File: src/rtl/reset_conditioner_pkg.sv
// Shared helpers for the board reset front end.
package reset_conditioner_pkg;

    // Bits needed to hold a count of 0..n-1. The result is at least 1 bit.
    function automatic int unsigned cnt_width(input int unsigned n);
        return (n <= 1) ? 1 : $clog2(n);
    endfunction

endpackage

File: src/rtl/button_debouncer.sv
// Synchronizes the raw button pad and normalizes its polarity.
// Accepts a new level only after it has been stable for DEBOUNCE_CYCLES samples.
module button_debouncer
    import reset_conditioner_pkg::*;
#(
    parameter int unsigned DEBOUNCE_CYCLES   = 250000,
    parameter int unsigned SYNC_STAGES       = 2,
    parameter bit          BUTTON_ACTIVE_LOW = 1'b0
) (
    input  logic clk,
    input  logic reset,
    input  logic button_i,
    output logic debounced_o,
    output logic button_pressed_o
);

    localparam int unsigned            CNT_W     = cnt_width(DEBOUNCE_CYCLES + 1);
    localparam logic [CNT_W-1:0]       CNT_LAST  = CNT_W'(DEBOUNCE_CYCLES - 1);
    localparam logic [SYNC_STAGES-1:0] SYNC_IDLE = {SYNC_STAGES{BUTTON_ACTIVE_LOW}};

    // Power-up values match the reset values, so FPGA configuration behaves like a reset.
    logic [SYNC_STAGES-1:0] sync_q = SYNC_IDLE;
    logic [CNT_W-1:0]       cnt_q  = '0;
    logic                   deb_q  = 1'b0;
    logic                   prs_q  = 1'b0;
    logic [CNT_W-1:0]       cnt_d;
    logic                   deb_d;
    logic                   prs_d;
    logic                   btn_s;

    assign btn_s = sync_q[SYNC_STAGES-1] ^ BUTTON_ACTIVE_LOW;

    always_ff @(posedge clk) begin
        if (reset) begin
            sync_q <= SYNC_IDLE;
            cnt_q  <= '0;
            deb_q  <= 1'b0;
            prs_q  <= 1'b0;
        end else begin
            sync_q <= {sync_q[SYNC_STAGES-2:0], button_i};
            cnt_q  <= cnt_d;
            deb_q  <= deb_d;
            prs_q  <= prs_d;
        end
    end

    // Count consecutive differing samples; any agreeing sample restarts the window.
    always_comb begin
        cnt_d = cnt_q;
        deb_d = deb_q;
        prs_d = 1'b0;
        if (btn_s != deb_q) begin
            if (cnt_q == CNT_LAST) begin
                deb_d = btn_s;
                cnt_d = '0;
                prs_d = btn_s;
            end else begin
                cnt_d = cnt_q + CNT_W'(1);
            end
        end else begin
            cnt_d = '0;
        end
    end

    assign debounced_o      = deb_q;
    assign button_pressed_o = prs_q;

endmodule

File: src/rtl/reset_conditioner.sv
// Board reset front end: power-on hold, debounced push-button reset and
// release stretching, producing a clean registered reset for the SoC.
module reset_conditioner
    import reset_conditioner_pkg::*;
#(
    parameter int unsigned DEBOUNCE_CYCLES   = 250000,
    parameter int unsigned STRETCH_CYCLES    = 16,
    parameter int unsigned POR_CYCLES        = 1024,
    parameter int unsigned SYNC_STAGES       = 2,
    parameter bit          BUTTON_ACTIVE_LOW = 1'b0
) (
    input  logic clk,
    input  logic reset,
    input  logic button,
    output logic soc_reset,
    output logic debounced,
    output logic button_pressed
);

    localparam logic [1:0] ST_POR     = 2'd0;
    localparam logic [1:0] ST_IDLE    = 2'd1;
    localparam logic [1:0] ST_ASSERT  = 2'd2;
    localparam logic [1:0] ST_STRETCH = 2'd3;

    localparam int unsigned      POR_W    = cnt_width(POR_CYCLES);
    localparam int unsigned      STR_W    = cnt_width(STRETCH_CYCLES);
    localparam logic [POR_W-1:0] POR_LAST = POR_W'(POR_CYCLES - 1);
    localparam logic [STR_W-1:0] STR_LAST = STR_W'(STRETCH_CYCLES - 1);

    logic [1:0]       state_q     = ST_POR;
    logic [POR_W-1:0] por_cnt_q   = '0;
    logic [STR_W-1:0] str_cnt_q   = '0;
    logic             soc_reset_q = 1'b1;
    logic [1:0]       state_d;
    logic [POR_W-1:0] por_cnt_d;
    logic [STR_W-1:0] str_cnt_d;
    logic             soc_reset_d;

    button_debouncer #(
        .DEBOUNCE_CYCLES  (DEBOUNCE_CYCLES),
        .SYNC_STAGES      (SYNC_STAGES),
        .BUTTON_ACTIVE_LOW(BUTTON_ACTIVE_LOW)
    ) u_debouncer (
        .clk             (clk),
        .reset           (reset),
        .button_i        (button),
        .debounced_o     (debounced),
        .button_pressed_o(button_pressed)
    );

    always_ff @(posedge clk) begin
        if (reset) begin
            state_q     <= ST_POR;
            por_cnt_q   <= '0;
            str_cnt_q   <= '0;
            soc_reset_q <= 1'b1;
        end else begin
            state_q     <= state_d;
            por_cnt_q   <= por_cnt_d;
            str_cnt_q   <= str_cnt_d;
            soc_reset_q <= soc_reset_d;
        end
    end

    // Reset is asserted in every state except IDLE, so ASSERT<->STRETCH never glitches.
    always_comb begin
        state_d   = state_q;
        por_cnt_d = por_cnt_q;
        str_cnt_d = str_cnt_q;
        case (state_q)
            ST_POR: begin
                if (por_cnt_q == POR_LAST) begin
                    por_cnt_d = '0;
                    state_d   = debounced ? ST_ASSERT : ST_IDLE;
                end else begin
                    por_cnt_d = por_cnt_q + POR_W'(1);
                end
            end
            ST_IDLE: begin
                if (debounced) begin
                    state_d = ST_ASSERT;
                end
            end
            ST_ASSERT: begin
                if (!debounced) begin
                    state_d   = ST_STRETCH;
                    str_cnt_d = '0;
                end
            end
            ST_STRETCH: begin
                if (debounced) begin
                    state_d   = ST_ASSERT;
                    str_cnt_d = '0;
                end else if (str_cnt_q == STR_LAST) begin
                    state_d   = ST_IDLE;
                    str_cnt_d = '0;
                end else begin
                    str_cnt_d = str_cnt_q + STR_W'(1);
                end
            end
            default: state_d = ST_POR;
        endcase
        soc_reset_d = (state_d != ST_IDLE);
    end

    assign soc_reset = soc_reset_q;

endmodule

File: config.mk
export PLATFORM = asap7
export DESIGN_NAME = reset_conditioner
export DESIGN_NICKNAME = d
export VERILOG_FILES = /design/src/rtl/reset_conditioner_pkg.sv /design/src/rtl/button_debouncer.sv /design/src/rtl/reset_conditioner.sv
export SDC_FILE = /design/constraint.sdc
export NUM_CORES = 1
export LEC_CHECK = 0
export BUFFER_PORTS_ARGS = -buffer_cell BUFx2_ASAP7_75t_R
export CAP_MARGIN = 20
export CORE_ASPECT_RATIO = 1.75
export CORE_MARGIN = 1.5
export CORE_UTILIZATION = 25
export CORNER = TC
export CTS_CLUSTER_DIAMETER = 40
export DETAILED_ROUTE_END_ITERATION = 12
export GPL_ROUTABILITY_DRIVEN = 1
export GPL_TIMING_DRIVEN = 0
export PLACE_DENSITY = 0.39
export SKIP_LAST_GASP = 1
export SYNTH_ARGS = -nofsm -noshare
export SYNTH_HDL_FRONTEND = slang
export SYNTH_SLANG_ARGS = --single-unit
File: constraint.sdc
# times in ps, capacitances in fF
create_clock -name clk -period 380 [get_ports clk]
set_input_delay 38 -clock clk [delete_from_list [all_inputs] [get_ports clk]]
set_output_delay 38 -clock clk [all_outputs]
set_load 10 [all_outputs]
==> Word-level counts from Yosys, hierarchy flattened <==
Cells that the tools add are included.
{ "totals": {"ff_bits": 39, "elab_cells": 40} }
{ "op_classes": {"add_sub_neg": 3, "n_eq_ne": 9, "muxes": 12, "bitwise_logic": 2, "reduce_logical": 6} }
{ "ops": {"columns": ["cell", "n"], "rows": [
  ["$add 18x1->18 const B", 1],
  ["$eq 18x18->1 const B", 1],
  ["$mux 2", 6],
  ["$mux 4", 3],
  ["$add 10x1->10 const B", 1],
  ["$eq 10x10->1 const B", 1],
  ["$mux 10", 1],
  ["$pmux 2 s4", 1],
  ["$pmux 4 s2", 1],
  ["$reduce_or 3->1", 2],
  ["$add 4x1->4 const B", 1],
  ["$eq 2x2->1 const B", 2],
  ["$eq 4x4->1 const B", 1],
  ["$reduce_and 2->1", 2],
  ["$eq 2x1->1 const B", 1],
  ["$logic_not 2->1", 1],
  ["$ne 2x1->1 const B", 1],
  ["$ne 2x2->1 const B", 1],
  ["$not 1->1", 2],
  ["$reduce_bool 2->1", 1],
  ["$ne 1x1->1", 1]
]} }

==> Longest topological paths before layout <==
Gate-level depths: netlist (run 1).
{ "logic_depth": {"depth_word": 5, "ltp_mapped": 7, "depth_no_buf": 4} }

==> By module <==
Synthesis (run 1) repeated with hierarchy kept, for this count alone.
{ "hier_totals": {"cells_unflattened": 187, "area_unflattened_um2": 26.681} }
{ "by_module_without_submodules": {"columns": ["mod", "n_inst", "cells_each", "area_each_um2", "seq_area_each_um2"], "rows": [
  ["button_debouncer", 1, 105, 15.090, 6.415],
  ["reset_conditioner", 1, 82, 11.591, 4.957]
]} }

==> Worst setup path before layout (run 1) <==
Ideal clock, no wire load.
{ "synth_timing": {"kind": "register to register", "from": "register u_debouncer.cnt_q[4]", "to": "register u_debouncer.cnt_q[12]", "t_arrival_ps": 257.7, "path_slack_ps": 105.6, "stages_incl_launch_ff": 7, "cell_sequence": "DFFHQNx1 -> OR5x2 -> BUFx4f -> OR4x1 -> BUFx4f -> XOR2x2 -> AND2x2"} }
{ "synth_via": {"elab_chain_len": 2, "word_cells_on_any_way": 3} }
{ "synth_rtl": {"columns": ["element", "line_no", "text"], "rows": [
  ["from (decl)", "button_debouncer.sv:23", "logic [CNT_W-1:0] cnt_q = '0;"],
  ["from (signal assigned)", "button_debouncer.sv:41", "cnt_q <= cnt_d;"],
  ["parallel branches: the longest is 2 deep, another holds $add 18x1->18", null, null]
]} }
Several ways; the timed one is not identified.
A chain may end at the register's enable or synchronous reset.

==> Worst setup path after layout (run 1) <==
{ "layout_timing": {"from": "register u_debouncer.cnt_q[0]", "to": "register u_debouncer.cnt_q[10]"} }
The elaborated chain is that of the path after synthesis.

==> metrics.cfg, run 1 <==
[synth]
syn_nets=202
synth_compound_area_share_pct=11.91
synth_xor_xnor_area_share_pct=5.434
synthTopCellsByArea=DFFHQNx1 43%, OR3x1 5.6%, AND3x1 5.3%
ys_seq_area_share_pct=42.81
synth.top_cell.area_share_pct=42.81
synth_comb_area_leader=simple AND/OR/NAND/NOR gates
netlist_area_um2=26.57
syn_inst=199
ys_seq_elements=39
yosysWarnings=1
yosysUniqueCellTypes=27
synth_area_per_cell_um2=0.1335
yosys.area_share.simple_pct=33.42
synth.largest_area_cell=DFFHQNx1
synth-adder-area-share_pct=0

[timing]
post-route-min-period_ps=299.1
fmax_mhz=3344
tightest_slew_ps=62.29
fin_crit_sh_pct=78.71
slew_violations=0
setup_slack_ps=80.92
finalSetupViolCount=0
final_hold_viol_count=0
setup_tns_ps=0
rsz0062_at_grt=false
max-slew-margin-rel_pct=80.53
clock_skew_ps=3.841
timing.hold.ws_ps=14.02

[finish]
nFillCells=516
nNetsFinal=215
syn2layout_area_growth_pct=15.97
drive_gt1_share_pct=30.05
finalNonFillerCells=313
diodes=0
layout_commonest_cell=DFFHQNx1
finalInstanceArea_um2=30.81
most-common-layout-cells=39 x DFFHQNx1, 18 x INVx1, 17 x OR3x1
regArea_um2=11.37
multi_input_area_um2=13.49

[critical_path]
arrival_ps=354
path_class=reg -> reg
cp_max_fo=10
worstSetupEndpointType=flop
worstPathRequired_ps=435
worstSetupStartpointType=flop
reg2reg_depth=6

[floorplan]
die_y_um=16.64
start_util_pct=25.31
die-area_um2=179.5
io-pin-count=6
coreArea_um2=105.0
die_w_um=10.79
fp-row-count=50

[clocking]
htree_levels=2
cts_buffer_depth=2
path_clk_slew_ps=26
clockRootBuffer=BUFx4
cts_buffers=5
cts_tree=built
clkLatencyLatePin_ps=57
cts.sinks=39
post_cts_resized=0

[min_path]
hold_depth=3
min_path_type=in -> reg

[placed_design]
place_congestion=0.5051
io_buffers=4
placed_cells=303
dp_hpwl_um=353.3
place_area_um2=29.77
pre_cts_slack_ps=85.73

[global_route]
overflow=0
grt_start_max_net_pins=14
grt_pass1_wl_um=765
grt_use_total_pct=3.364
first_global_vias=1675

[power_and_ir_drop]
switching_share_pct=22.73
power.switching_uw=47.85
leakage_nw=27.38
p_comb_share_pct=2.9
seqPwrFrac_pct=58.5
p_int_uw=162.6
power_frac_clock_pct=38.6
powerDensity_mw_per_mm2=6832
worst_ir_drop_vdd_mv=1.504

[status]
status=complete, no violations

[detailed_routing]
via_count=1638
drtPass1Iterations=3
drc=0
via_per_inst=5.233
ant_nets=0
first_iter_violations=38
wl_um=468
post_drt_wl_per_cell_um=1.495

[flow_run]
maxCapViolCount=0

## routing by layer
| metal | up-vias | GRT usage [%] | routed length, um |
|---|---|---|---|
| M2 | 904 | 5.837 | 175 |
| M3 | 15 | 7.835 | 267 |
| M4 | 7 | 1.082 | 14 |
| M1 | 712 | - | - |
| M7 | - | 0 | 0 |
| M6 | 0 | 0 | 0 |
| M5 | 0 | 1.316 | 11 |
## metrics by stage
step	power (mW)	utilization (%)
after global routing	0.2173	29.35
final	0.2105	29.35
after global placement	0.1342	28.36
after floorplan	0.1332	-
after CTS	0.2132	29.35
after detailed placement	0.1342	28.36
## power groups by stage
stage / Clock [mW] / Sequential (mW) / Combinational, mW
floorplan: 0 / 0.128 / 0.00505
detailed placement: 0 / 0.128 / 0.00587
finish: 0.0813 / 0.123 / 0.00611
global route: 0.0876 / 0.123 / 0.00653
global placement: 0 / 0.128 / 0.00589
CTS: 0.0839 / 0.123 / 0.00624
## state kept, by name, summed over array words and instances, names as in the netlist
name / cells
u_debouncer.cnt_q: 18
por_cnt_q: 10
str_cnt_q: 4
state_q: 2
u_debouncer.sync_q: 2
soc_reset: 1
u_debouncer.button_pressed_o: 1
u_debouncer.debounced_o: 1
## critical path, cell delays in order, from the launching register on
cell	delay (ps)
DFFHQNx1	73
OR4x2	63
OR5x1	55
OA211x2	36
BUFx6f	22
BUFx6f	22
AND2x2	21
## area by class of cell
type | instances | share of cell area [%]
clock inverter | 2 | 0.5679
timing repair buffer | 6 | 1.420
inverter | 18 | 2.556
clock buffer | 6 | 2.319
multi-input combinational | 133 | 43.78
sequential | 39 | 36.91
buffer | 9 | 2.982
tap | 100 | 9.465
## worst paths after layout
check | start | endpoint | slack, ps
min | button | u_debouncer.sync_q[0] | 14
min reg2reg | u_debouncer.sync_q[0] | u_debouncer.sync_q[1] | 50
max reg2reg | u_debouncer.cnt_q[0] | u_debouncer.cnt_q[10] | 81
max | u_debouncer.cnt_q[0] | u_debouncer.cnt_q[10] | 81
## logic make-up after synthesis
| group | Yosys count |
|---|---|
| AO/OA/AOI/OAI | 28 |
| XOR/XNOR | 9 |
| buffers and inverters | 27 |
| flip-flops | 39 |
| AND/OR/NAND/NOR | 96 |
## synth_stat cells
library cell,count
OR2x2,10
NOR2x1,5
AND2x2,12
BUFx4f,2
OR2x4,1
AND4x1,2
OR5x2,1
OR4x1,10
BUFx3,2
OR3x1,17
AND5x1,2
OA211x2,5
OR5x1,5
INVx1,18
AO31x2,1
XOR2x2,7
XNOR2x2,2
AO21x1,7
AOI21x1,5
OA21x2,1
DFFHQNx1,39
OAI21x1,9
OR4x2,1
BUFx2,3
NAND2x1,14
BUFx6f,2
AND3x1,16
## repair_timing
action	in CTS	in global routing
hold buffers	2	0
endpoints found under the hold margin	2	0
setup buffers	0	0
No activity file was read; power rests on OpenSTA's default activity.
==> run 2, diff against run 1 <==
- clock period: 380 -> 285 ps (I/O delays scaled with it)
==> run 2 against run 1 <==
Routed wire length grew 2.4%. Register-to-register slack lost 72 ps. Sequential share of layout area shrank 0.52 points. Critical path depth did not move. First-iteration DRC count is 24% lower. Core utilization is 0.42 points higher. Design area rose by 1.4%. Clock-buffer cell count unchanged. Critical path type unchanged. Largest cell class unchanged.
==> metrics.cfg, run 2 (synthesized netlist as in run 1, its figures left out) <==
[critical_path]
worstSetupEndpointType=flop
worstPathCellList=OR5x2 -> BUFx4f -> OR4x1 -> BUFx4f -> XOR2x2 -> AND2x2
slowest_stage=DFFHQNx1
cp_max_fo=8  ; -2
critPathBufInv=2  ; unchanged
worst_path_most_repeated_cell=BUFx4f
worstSetupStartpointType=flop
path_class=reg -> reg
worstPathRequired_ps=331  ; -103 ps
arrival_ps=322  ; -32 ps
crit_path_max_incr_delay_ps=63  ; -10 ps
crit_family=simple AND/OR/NAND/NOR gates

[placed_design]
placed_cells=303  ; unchanged
io_buffers=4  ; unchanged
place_congestion=0.5051  ; unchanged
dp_hpwl_um=353.3  ; unchanged
pre_cts_slack_ps=-9.273  ; -95.00 ps
place_area_um2=29.77  ; unchanged

[timing]
clock_skew_ps=3.828  ; -0.01255 ps
setup_slack_ps=9.061  ; -71.86 ps
timing.hold.ws_ps=4.649  ; -9.375 ps
fin_crit_sh_pct=96.82  ; +18 points
tightest_slew_ps=62.28  ; -0.01242 ps
max-slew-margin-rel_pct=80.54  ; about the same
rsz0062_at_grt=false
fmax_mhz=3624  ; +8.4%
slew_violations=0  ; unchanged
final_hold_viol_count=0  ; unchanged
setup_tns_ps=0  ; unchanged
post-route-min-period_ps=275.9  ; -23.14 ps
finalSetupViolCount=0  ; unchanged

[detailed_routing]
ant_nets=0  ; unchanged
via_count=1672  ; +2.1%
wl_m3_um=275  ; +3.0%
dr.max_layer_used=M5
drtPass1Iterations=2  ; -1
post_drt_wl_per_cell_um=1.506  ; +0.74%
first_iter_violations=29  ; -24%
route.m4.wl_um=13  ; -7.1%
drc=0  ; unchanged
m2Wirelength_um=178  ; +1.7%
wl_um=479  ; +2.4%
via_per_inst=5.258  ; +0.47%

[finish]
largest_reg_flops=18  ; unchanged
layout_commonest_cell=DFFHQNx1
nNetsFinal=220  ; +2.3%
diodes=0  ; unchanged
regArea_um2=11.37  ; unchanged
final_util_pct=29.76  ; +0.42 points
nFillCells=522  ; +1.2%
drive_gt1_share_pct=31.65  ; +1.6 points
syn2layout_area_growth_pct=17.62
largest_register=u_debouncer.cnt_q
finalNonFillerCells=318  ; +1.6%
most-common-layout-cells=39 x DFFHQNx1, 18 x INVx1, 17 x OR3x1
multi_input_area_um2=13.49  ; unchanged
biggestRegsByFlops=u_debouncer.cnt_q (18), por_cnt_q (10), str_cnt_q (4)
finalInstanceArea_um2=31.24  ; +1.4%

[floorplan]
io-pin-count=6  ; unchanged
fp-row-count=50  ; unchanged
start_util_pct=25.31  ; unchanged
die-area_um2=179.5  ; unchanged
die_y_um=16.64  ; unchanged
die_w_um=10.79  ; unchanged
coreArea_um2=105.0  ; unchanged

[global_route]
grt_use_total_pct=3.442  ; +0.078 points
grt_start_max_net_pins=14  ; unchanged
first_global_vias=1707  ; +1.9%
overflow=0  ; unchanged
grt_pass1_wl_um=782  ; +2.2%

[clocking]
htree_levels=2  ; unchanged
cts_buffers=5  ; unchanged
path_clk_slew_ps=26  ; about the same
cts_tree=built
cts_buffer_depth=2  ; unchanged
clockRootBuffer=BUFx4
clkLatencyLatePin_ps=57  ; about the same
cts.sinks=39  ; unchanged

[power_and_ir_drop]
power_uw=280.9  ; +33%
worst_ir_drop_vdd_mv=2.006  ; +33%
leakage_nw=28.40  ; +3.7%
powerDensity_mw_per_mm2=8989  ; +32%

[status]
status=complete, no violations

[min_path]
min_path_type=in -> reg

[flow_run]
maxCapViolCount=0  ; unchanged

-- run 2: cell type report --
cell class / instances / area share (%)
Multi-Input combinational cell: 133 / 43.16
Sequential cell: 39 / 36.40
Timing Repair Buffer: 11 / 2.800
Clock inverter: 2 / 0.5600
Buffer: 9 / 2.940
Tap cell: 100 / 9.333
Inverter: 18 / 2.520
Clock buffer: 6 / 2.287
-- run 2: power by group --
part	switching, mW	internal [mW]	total, mW
clock network	0.0583	0.0501	0.108
registers	0.00142	0.163	0.164
logic	0.00416	0.00429	0.00847
-- run 2: final timing paths --
| kind | cells past startpoint | slack, ps | end | startpoint |
|---|---|---|---|---|
| max reg2reg | 6 | 9 | u_debouncer.cnt_q[12] | u_debouncer.cnt_q[3] |
| min reg2reg | 1 | 50 | u_debouncer.sync_q[1] | u_debouncer.sync_q[0] |
| max | 6 | 9 | u_debouncer.cnt_q[12] | u_debouncer.cnt_q[3] |
| min | 3 | 5 | u_debouncer.sync_q[0] | button |
-- run 2: timing repair --
| action | CTS | global route |
|---|---|---|
| endpoints found under the setup margin | 13 | 0 |
| gates resized for setup | 0 | 0 |
| setup buffers | 5 | 0 |
| hold endpoints to repair | 7 | 0 |
| hold buffers | 2 | 0 |
-- run 2: worst register-to-register path: stages (launching register included) --
cell      delay (ps)
DFFHQNx1          63
OR5x2             59
BUFx4f            25
OR4x1             39
BUFx4f            26
XOR2x2            35
AND2x2            19
-- run 2: layer usage --
layer,GRT usage (%),vias up
M3,8.066,21
M4,1.082,7
M1,-,722
M2,5.961,922
M7,0,-
M5,1.316,0
M6,0,0
